===== config.mk =====
export PLATFORM = asap7
export DESIGN_NAME = local_flit_injector
export DESIGN_NICKNAME = d
export VERILOG_FILES = /design/src/rtl/local_flit_injector.sv
export SDC_FILE = /design/constraint.sdc
export NUM_CORES = 1
export LEC_CHECK = 0
export ABC_CLOCK_PERIOD_IN_PS = 250
export BUFFER_PORTS_ARGS = -buffer_cell BUFx2_ASAP7_75t_R
export CAP_MARGIN = 20
export CELL_PAD_IN_SITES_DETAIL_PLACEMENT = 0
export CELL_PAD_IN_SITES_GLOBAL_PLACEMENT = 1
export CORE_ASPECT_RATIO = 0.7
export CORE_UTILIZATION = 38
export CORNER = BC
export DETAILED_ROUTE_END_ITERATION = 12
export GPL_ROUTABILITY_DRIVEN = 1
export GPL_TIMING_DRIVEN = 0
export PLACE_DENSITY_LB_ADDON = 0.1
export SYNTH_ARGS = -nofsm -noshare
export SYNTH_HDL_FRONTEND = slang
export SYNTH_SLANG_ARGS = --single-unit
export TNS_END_PERCENT = 50

===== constraint.sdc =====
# times in ps, capacitances in fF
create_clock -name clk -period 250 [get_ports clk]
set_input_delay 37.5 -clock clk [delete_from_list [all_inputs] [get_ports clk]]
set_output_delay 37.5 -clock clk [all_outputs]
set_load 1 [all_outputs]

===== src/rtl/local_flit_injector.sv =====
// Local-port network interface: packs PE words into HEAD/BODY/TAIL flits for router input 0
// and gates injection on a single credit pool shared by the router's local input VCs.
`ifndef FLIT_DATA_WIDTH
`define FLIT_DATA_WIDTH 32
`endif

module local_flit_injector #(
  parameter int unsigned NUM_VC      = 4,
  parameter int unsigned VC_DEPTH    = 4,
  parameter int unsigned MAX_PKT_LEN = 8,
  parameter int unsigned FLIT_W      = `FLIT_DATA_WIDTH,
  localparam int unsigned Pool       = NUM_VC * VC_DEPTH,
  localparam int unsigned CntW       = $clog2(Pool + 1),
  localparam int unsigned IdxW       = (MAX_PKT_LEN > 2) ? $clog2(MAX_PKT_LEN) : 1
) (
  input  logic              clk,
  input  logic              reset,
  input  logic              msg_valid,
  input  logic [FLIT_W-3:0] msg_data,
  input  logic              msg_last,
  output logic              msg_ready,
  output logic [FLIT_W-1:0] flit_data,
  output logic              flit_valid,
  input  logic              credit_increment,
  output logic [CntW-1:0]   credit_cnt,
  output logic              credit_err,
  output logic              len_err,
  output logic [15:0]       pkt_count
);

  typedef enum logic [0:0] {StIdle, StBody} state_e;

  localparam logic [1:0] TypeBody = 2'b00;
  localparam logic [1:0] TypeHead = 2'b01;
  localparam logic [1:0] TypeTail = 2'b10;
  localparam logic [1:0] TypeOne  = 2'b11;

  state_e            state_q, state_d;
  logic [IdxW-1:0]   flit_idx_q, flit_idx_d;
  logic [FLIT_W-1:0] flit_data_q, flit_data_d;
  logic              flit_valid_q, flit_valid_d;
  logic [CntW-1:0]   credit_cnt_q, credit_cnt_d;
  logic              credit_err_q, credit_err_d;
  logic              len_err_q, len_err_d;
  logic [15:0]       pkt_count_q, pkt_count_d;

  logic       accept;
  logic [1:0] flit_type;
  logic       emit_tail;
  logic       forced_tail;

  assign msg_ready = (credit_cnt_q != '0);
  assign accept    = msg_valid & msg_ready;

  always_comb begin
    state_d     = state_q;
    flit_idx_d  = flit_idx_q;
    flit_type   = TypeBody;
    emit_tail   = 1'b0;
    forced_tail = 1'b0;
    if (accept) begin
      unique case (state_q)
        StIdle: begin
          if (msg_last) begin
            flit_type = TypeOne;
            emit_tail = 1'b1;
          end else begin
            flit_type  = TypeHead;
            state_d    = StBody;
            flit_idx_d = IdxW'(1);
          end
        end
        StBody: begin
          if (msg_last || (flit_idx_q == IdxW'(MAX_PKT_LEN - 1))) begin
            flit_type   = TypeTail;
            emit_tail   = 1'b1;
            forced_tail = ~msg_last;
            state_d     = StIdle;
            flit_idx_d  = '0;
          end else begin
            flit_type  = TypeBody;
            flit_idx_d = flit_idx_q + IdxW'(1);
          end
        end
        default: state_d = StIdle;
      endcase
    end
  end

  always_comb begin
    flit_valid_d = accept;
    flit_data_d  = accept ? {flit_type, msg_data} : flit_data_q;
    len_err_d    = len_err_q | forced_tail;
    pkt_count_d  = pkt_count_q + 16'(emit_tail);
    credit_cnt_d = credit_cnt_q;
    credit_err_d = credit_err_q;
    unique case ({accept, credit_increment})
      2'b10: credit_cnt_d = credit_cnt_q - CntW'(1);
      2'b01: begin
        // A return with the pool already full is dropped and flagged.
        if (credit_cnt_q == CntW'(Pool)) credit_err_d = 1'b1;
        else                             credit_cnt_d = credit_cnt_q + CntW'(1);
      end
      default: credit_cnt_d = credit_cnt_q;
    endcase
  end

  always_ff @(posedge clk or negedge reset) begin
    if (!reset) begin
      state_q      <= StIdle;
      flit_idx_q   <= '0;
      flit_data_q  <= '0;
      flit_valid_q <= 1'b0;
      credit_cnt_q <= CntW'(Pool);
      credit_err_q <= 1'b0;
      len_err_q    <= 1'b0;
      pkt_count_q  <= '0;
    end else begin
      state_q      <= state_d;
      flit_idx_q   <= flit_idx_d;
      flit_data_q  <= flit_data_d;
      flit_valid_q <= flit_valid_d;
      credit_cnt_q <= credit_cnt_d;
      credit_err_q <= credit_err_d;
      len_err_q    <= len_err_d;
      pkt_count_q  <= pkt_count_d;
    end
  end

  assign flit_data  = flit_data_q;
  assign flit_valid = flit_valid_q;
  assign credit_cnt = credit_cnt_q;
  assign credit_err = credit_err_q;
  assign len_err    = len_err_q;
  assign pkt_count  = pkt_count_q;

endmodule


# --- Word level (Yosys, flattened, before mapping) ---
# Index checks and enable logic that the tools add are counted.
totals:
  register_bits: 60
  out_inout_bits: 57
  word_cells: 46
classes:
  add_sub_neg: 4
  n_eq_ne: 6
  muxes: 18
  n_bitwise: 4
  reduce_logical: 6
op_table:
  columns: ["op", "count"]
  rows:
  - ["$add 16x1->16", 1]
  - ["$pmux 5 s2", 1]
  - ["$mux 1", 8]
  - ["$mux 3", 2]
  - ["$pmux 3 s2", 1]
  - ["$reduce_and 2->1", 3]
  - ["$add 5x1->5 const B", 1]
  - ["$eq 5x5->1 const B", 1]
  - ["$mux 5", 1]
  - ["$reduce_bool 5->1", 1]
  - ["$sub 5x1->5 const B", 1]
  - ["$mux 2", 2]
  - ["$ne 2x2->1 const B", 2]
  - ["$pmux 1 s2", 2]
  - ["$pmux 2 s2", 1]
  - ["$add 3x1->3 const B", 1]
  - ["$eq 3x3->1 const B", 1]
  - ["$eq 2x1->1 const B", 1]
  - ["$eq 2x2->1 const B", 1]
  - ["$not 1->1", 2]
  - ["$reduce_bool 2->1", 1]
  - ["$and 1x1->1", 1]
  - ["$logic_or 1x1->1", 1]
  - ["$or 1x1->1", 1]

# --- Depth between registers and ports, before layout ---
# Gate-level depths: netlist (run 1).
logic_depth:
  depth_word: 6
  ltp_mapped: 10
  ltp_nobuf: 9

# --- Least setup slack after synthesis (run 1) ---
# Ideal clock, no wire load.
synth_path:
  path_type: "register to register"
  from: "reg credit_cnt_q[0] (netlist: credit_cnt[0])"
  to: "reg credit_cnt_q[3] (netlist: credit_cnt[3])"
  arrival_ps: 265.9
  slack_ps: -30.6
  stages_incl_launch_ff: 10
  cell_sequence: "DFFASRHQNx1 AND5x2 OAI21x1 INVx1 FAx1 FAx1 INVx1 OR4x1 OA31x2 XNOR2x2"
synth_via:
  elab_chain_len: 5
  word_cells_on_any_way: 12
  classes_between: "add/sub: 2; eq/ne: 4; mux: 2; bitwise: 1; reduce/logical: 3"
synth_rtl:
  columns: ["item", "line", "rtl"]
  rows:
  - ["from (decl)", "42", "logic [CntW-1:0] credit_cnt_q, credit_cnt_d;"]
  - ["from (signal assigned)", "114", "credit_cnt_q <= CntW'(Pool);"]
  - ["from (signal assigned)", "123", "credit_cnt_q <= credit_cnt_d;"]
  - ["parallel branches: the longest is 5 deep, another holds $add 5x1->5", null, null]
# Several ways; the timed one is not identified. The select of a mux whose other input is x is not followed.
# A chain may end at the register's enable or synchronous reset.

# --- Worst setup path in the final report (run 1) ---
layout_path:
  from: "reg credit_cnt_q[4] (netlist: credit_cnt[4])"
  to: "reg credit_cnt_q[3] (netlist: credit_cnt[3])"
layout_via:
  elab_chain_len: 5
  word_cells_on_any_way: 9
  classes_between: "eq/ne: 4; mux: 1; bitwise: 1; reduce/logical: 3"
layout_rtl:
  columns: ["item", "line", "rtl"]
  rows:
  - ["$reduce_bool 5->1", "52", "assign msg_ready = (credit_cnt_q != '0);"]
  - ["$and 1x1->1", "53", "assign accept = msg_valid & msg_ready;"]
  - ["$eq 2x1->1 or $eq 2x2->1 (tied branches)", "97", "unique case ({accept, credit_increment})"]
  - ["$ne 2x2->1 (no line) or $reduce_bool 2->1 (tied branches)", null, null]
  - ["$reduce_and 2->1 (no line)", null, null]
# Parallel ways exist; a longest one is shown, timed or not.

==> results of run 1 <==
## logic make-up (layout without fill, tap and decap cells)
group	count (synthesis)	in the layout
xor gates and xnor gates	15	15
adders and majority gates	2	2
AOI/OAI and AO/OA	49	49
and+or+nand+nor	83	83
other	1	60
buffers and inverters	80	192
DFF	60	60
## state kept, by name (all words and copies together) (netlist names)
signal and cells:
flit_data 32, pkt_count 16, credit_cnt 5, flit_idx_q 3, credit_err 1, flit_valid 1, len_err 1, state_q 1
## routing by layer
metal  vias up  track usage (%)
M3         160             12.0
M1        1183                -
M5           0             2.27
M6           0                0
M7           -                0
M2        1638             16.9
M4          50             4.39
## critical path, stage by stage, from the launching register on
cell,delay [ps]
DFFASRHQNx1,43
BUFx6f,16
AND5x2,24
OAI21x1,12
INVx2,10
FAx1,22
FAx1,21
INVx1,13
OR4x1,24
OA31x2,20
XNOR2x2,20
## layout make-up
class	instances	area, µm²
tie cells	60	2.62
fillers	635	52.8
plain buffers	12	1.41
clock buffers	15	1.88
repair buffers	97	7.17
flip-flops and latches	60	22.7
multi-input cells	149	16.1
well taps	64	1.87
inverters	68	3.05
## layout by cell type, fill, tap and decap left out, drive strengths merged
cell type | Yosys | final
BUF | 12 | 124
INV | 68 | 68
DFFASRHQN | 60 | 60
TIEHI | 1 | 60
AND2 | 33 | 33
AO21 | 33 | 33
OR3 | 15 | 15
XNOR2 | 15 | 15
OR4 | 10 | 10
OR5 | 7 | 7
OA21 | 6 | 6
OAI21 | 4 | 4
NAND2 | 4 | 4
AND3 | 4 | 4
AND4 | 3 | 3
OR2 | 2 | 2
NOR3 | 2 | 2
OAI22 | 2 | 2
AOI21 | 2 | 2
FA | 2 | 2
AND5 | 2 | 2
AO221 | 1 | 1
NOR2 | 1 | 1
OA31 | 1 | 1
## how the worst max path moves through the flow
| stage | end | start | depth (start not counted) |
|---|---|---|---|
| 2_1_floorplan | credit_cnt[3] | credit_cnt[0] | 9 |
| 3_3_place_gp | credit_cnt[3] | credit_cnt[0] | 9 |
| 3_5_place_dp | credit_cnt[3] | credit_cnt[0] | 9 |
| 4_1_cts | credit_cnt[3] | credit_cnt[4] | 10 |
| 5_1_grt | credit_cnt[3] | credit_cnt[4] | 10 |
| 6_report | credit_cnt[3] | credit_cnt[4] | 10 |
## per-stage QoR
step | setup TNS, ps | setup WS (ps) | power [W] | instances | hold slack [ps]
final | 0 | 10.7 | 0.00145 | 525 | 8.47
after global routing | 0 | 2.51 | 0.00151 | 525 | 6.88
after CTS | 0 | 10.9 | 0.00147 | 525 | 6.96
after detailed placement | -53.6 | -39.5 | 0.00113 | 503 | 37.3
after global placement | -47.9 | -37.9 | 0.00112 | 503 | 37.4
after floorplan | -21.5 | -21.5 | 0.000957 | 349 | 11.7
## power by group
part	internal (W)	leakage [nW]	switching, W	total [W]
sequential	0.000466	7.02	0.0000742	0.000540
clock	0.000185	1.53	0.000124	0.000309
combinational	0.000324	19.2	0.000279	0.000603
total	0.000974	27.7	0.000477	0.00145
## what timing repair did
action / 4_1_cts / 5_1_grt
gates resized for setup: 0 / 0
setup buffers: 7 / 0
endpoints found under the setup margin: 3 / 0
==> flow_summary.json, run 1 <==
{
  "rrSetupSlack_ps": 11,
  "synth_comb_area_leader": "simple AND/OR/NAND/NOR gates",
  "crit_fanout": 7,
  "fmax_ghz": 4.18,
  "via_count": 3031,
  "root_buffer": "BUFx4",
  "wl_m2_um": 386,
  "setup_viol": 0,
  "relSlewSlack_pct": 35.3,
  "synthCells": 290,
  "final_hold_viol_count": 0,
  "drc": 0,
  "via_per_inst": 5.77,
  "wl_m3_um": 372,
  "synth-seq-cells": 60,
  "holdPathStages": 3,
  "min-delay-start": "msg_last",
  "insertion_delay_ps": 45,
  "synthXorXnorAreaFrac_pct": 5.68,
  "clk_path_buf_depth": 2,
  "rsz0062_at_grt": "false",
  "start_kind": "flip-flop",
  "clkSlewWorstSetupHoldPaths_ps": 14,
  "reg2reg_to": "credit_cnt[3]",
  "final_area_um2": 56.9,
  "p_per_area_mw_per_mm2": 25500,
  "num-nets-final": 494,
  "synth_cell_types": 32,
  "synth_most_common_cell": "INVx1",
  "syn_area_um2": 43.4,
  "drive_gt1_share_pct": 44.7,
  "htree_levels": 3,
  "ant_nets": 0,
  "top_layer_used": "M5",
  "core_um2": 110,
  "gp_congestion": 0.559,
  "pin_count": 92,
  "start_util_pct": 39.6,
  "final.min_clock_period_ps": 239,
  "endpoint_kind": "flip-flop",
  "hpwl_um": 645,
  "syn_area_per_cell_um2": 0.150,
  "power.leakage_nw": 27.7,
  "yosys.area_share.simple_pct": 18.5,
  "dieHeight_um": 10.9,
  "io_buffers": 90,
  "synth_compound_area_share_pct": 12.1,
  "ys_seq_area_share_pct": 52.4,
  "cts_made_buffers": 9,
  "ys_async_sr_fraction_pct": 100,
  "area_growth_pct": 31.2,
  "yosysTopAreaCellShare_pct": 52.4,
  "synth_fa_ha_area_share_pct": 0.941,
  "grt_pass1_vias": 2916,
  "ys.flop_type": "DFFASRHQNx1",
  "placed_area_um2": 54.4,
  "diodes": 0,
  "ir_drop_v": 0.00607,
  "worst_r2r_startpoint": "credit_cnt[4]",
  "grt_first_pass_wirelength_um": 1440,
  "drt_wl_total_um": 902,
  "synth.area.top_cells": "DFFASRHQNx1, INVx1, AND2x2",
  "synth_top_area_cell": "DFFASRHQNx1",
  "clock_skew_ps": 2.78,
  "holdPathEnd": "len_err",
  "fin_util_pct": 51.9,
  "run_status": "finished, final reports clean",
  "cts_tree": "built",
  "cts.sinks": 60,
  "crit_required_ps": 283,
  "first_iter_violations": 36,
  "drtPass1Iterations": 3,
  "yosys-top-cells-count": "INVx1, DFFASRHQNx1, AND2x2",
  "drv_cap": 0,
  "rows": 32,
  "finalMaxSlewViolations": 0,
  "reg2reg_depth": 10,
  "setup.worst_path.class": "flip-flop to flip-flop",
  "m4_length_um": 107,
  "grt_max_degree": 61,
  "tightest_slew_ps": 207,
  "crit_arrival_ps": 272,
  "synth_warnings": 1,
  "cts_hold_buf": 0,
  "dieArea_um2": 162,
  "gr-total-overflow": 0,
  "wl_per_cell_um": 1.72,
  "worstHoldPathType": "input pin to flip-flop",
  "gr-usage-all-layers_pct": 7.12,
  "fp.dieW_um": 14.8,
  "fin_crit_sh_pct": 95.7
}
No activity file was read; power rests on OpenSTA's default activity.
==> run 2: changes to the inputs <==
- ABC_CLOCK_PERIOD_IN_PS: 250 -> 220
- CELL_PAD_IN_SITES_DETAIL_PLACEMENT: 0 -> 2
- CELL_PAD_IN_SITES_GLOBAL_PLACEMENT: 1 -> 2
- CORE_UTILIZATION: 38 -> 31
- REMOVE_ABC_BUFFERS: default -> 1
- clock period: 250 -> 220 ps (I/O delays scaled with it)
==> run 2 against run 1 <==
The flow now finishes with violations (negative setup slack). Clock power grew 4%. Worst setup slack lost 28 ps. Cell area shrank 0.13%. Global-route usage shrank 0.35 points. Routed wire length grew 12%. Register-to-register slack lost 28 ps. Clock skew shrank 0.14 ps. Sequential power grew 14%. Flip-flop and latch count is the same. Utilization shrank 10 points. Critical endpoint unchanged.
==> flow_summary.json, run 2 (synthesized netlist as in run 1, its figures left out) <==
{
  "dieHeight_um": 11.9,
  "violations": "negative setup slack",
  "grt_max_degree": 61,
  "drc": 0,
  "post_layout_nonfiller_instances": 533,
  "clock_skew_ps": 2.64,
  "cts_tree": "built",
  "clkPwrFrac_pct": 19.5,
  "drive_gt1_share_pct": 44.7,
  "p_sw_share_pct": 34.3,
  "final.min_clock_period_ps": 237,
  "start_kind": "flip-flop",
  "power.leakage_nw": 27.5,
  "wl_per_cell_um": 1.90,
  "core_um2": 137,
  "crit_fanout": 2,
  "run_status": "complete, but fails checks",
  "final.setup.worst_slack_ps": -17.4,
  "clkSlewWorstSetupHoldPaths_ps": 15,
  "fin_crit_sh_pct": 108,
  "holdPathStages": 3,
  "tightest_slew_ps": 216,
  "drv_cap": 0,
  "hpwl_um": 689,
  "endpoint_kind": "flip-flop",
  "placed_area_um2": 53.3,
  "dp.cells": 500,
  "p_int_w": 0.00108,
  "setup_viol": 2,
  "ir_drop_v": 0.00484,
  "num-nets-final": 494,
  "crit_arrival_ps": 271,
  "finalMaxSlewViolations": 0,
  "gr-usage-all-layers_pct": 6.78,
  "p_per_area_mw_per_mm2": 28800,
  "wl_m2_um": 421,
  "m4_length_um": 92,
  "comb_power_share_pct": 42.8,
  "p_seq_share_pct": 37.7,
  "drt_wl_total_um": 1010,
  "final_common_cell": "BUFx2",
  "largest_reg_flops": 32,
  "root_buffer": "BUFx4",
  "fp.dieW_um": 16.1,
  "rows": 36,
  "crit_required_ps": 254,
  "cts.sinks": 60,
  "grt_pass1_vias": 3252,
  "first_iter_violations": 37,
  "area_growth_pct": 31.0,
  "io_buffers": 91,
  "wl_m3_um": 446,
  "final_hold_viol_count": 0,
  "final_area_um2": 56.8,
  "drtPass1Iterations": 2,
  "gp_congestion": 0.547,
  "insertion_delay_ps": 46,
  "p_switching_w": 0.000562,
  "reg2reg_depth": 9,
  "rsz0062_at_grt": "true",
  "start_util_pct": 31.7,
  "via_count": 3124,
  "htree_levels": 3,
  "gr-total-overflow": 0,
  "clk_path_buf_depth": 2,
  "nFillCells": 892,
  "worstHoldPathType": "input pin to flip-flop",
  "ant_nets": 0,
  "grt_first_pass_wirelength_um": 1630,
  "pin_count": 92,
  "dieArea_um2": 192,
  "cts_made_buffers": 9,
  "finalSetupTns_ps": -27.6,
  "fmax_ghz": 4.21,
  "mostFrequentLayoutCells": "BUFx2, INVx1, DFFASRHQNx1, TIEHIx1, AND2x2",
  "diodes": 0,
  "pre_cts_ws_ps": -84.3,
  "via_per_inst": 5.86,
  "cts_hold_buf": 0,
  "setup.worst_path.class": "flip-flop to flip-flop",
  "relSlewSlack_pct": 32.6
}
## run 2: changes by cell type in the layout (fill, tap and decap cells not counted), moves of 2 or more
cell | before | now
BUFx3 | 8 | 14
BUFx2 | 97 | 93
BUFx12 | 2 | 0
BUFx6f | 4 | 2
## run 2: area by class of cell
type	count	area, µm²	share of cell area, %
clock buffers	14	1.59	2.80
clock inverters	1	0.0729	0.128
inverters	68	3.09	5.44
multi-input cells	149	16.2	28.6
flip-flops and latches	60	22.7	40.0
well taps	72	2.10	3.70
tie cells	60	2.62	4.62
repair buffers	108	8.27	14.5
repair inverters	1	0.102	0.180
## run 2: worst paths after layout
| check | end | start | slack [ps] |
|---|---|---|---|
| max | credit_cnt[3] | credit_cnt[2] | -17 |
| min | len_err | msg_last | 3 |
| max reg2reg | credit_cnt[3] | credit_cnt[2] | -17 |
| min reg2reg | len_err | len_err | 39 |
| max in group asynchronous | credit_cnt[4] | reset | 133 |
| min in group asynchronous | pkt_count[3] | reset | 22 |
## run 2: layer usage
| metal | global-route usage (%) | up-vias | part of all wire [%] |
|---|---|---|---|
| M6 | 0 | 0 | 0 |
| M5 | 2.43 | 0 | 4.9 |
| M4 | 4.01 | 58 | 9.1 |
| M1 | - | 1184 | - |
| M7 | 0 | - | 0 |
| M2 | 14.9 | 1717 | 42 |
| M3 | 12.2 | 165 | 44 |
## run 2: power by group through the flow
| stage | registers [W] | logic, W | clock network [W] |
|---|---|---|---|
| 6_report | 0.000617 | 0.000700 | 0.000320 |
| 3_5_place_dp | 0.000649 | 0.000612 | 0 |
| 2_1_floorplan | 0.000631 | 0.000426 | 0 |
| 5_1_grt | 0.000625 | 0.000741 | 0.000338 |
| 3_3_place_gp | 0.000645 | 0.000606 | 0 |
| 4_1_cts | 0.000618 | 0.000691 | 0.000327 |
## run 2: critical path, stage by stage, from the launching register on
cell and delay (ps):
DFFASRHQNx1 46, AND5x2 33, OAI21x1 11, INVx2 12, FAx1 24, FAx1 21, INVx1 12, OR4x1 26
OA31x2 20, XNOR2x2 20
## run 2: stage by stage
stage          util [%]  power [W]  hold WS [ps]
6_report           41.5    0.00164          3.41
5_1_grt            41.5    0.00170          1.76
4_1_cts            41.1    0.00164          1.86
3_5_place_dp       38.9    0.00126          37.4
3_3_place_gp       38.9    0.00125          37.4
2_1_floorplan         -    0.00106          7.21
## run 2: repair_timing
action                                  in CTS  in global routing
pin swaps                                    6                  3
setup buffers                               13                  4
endpoints found under the setup margin      42                 40
cloned                                       1                  0
gates resized for setup                      6                  2
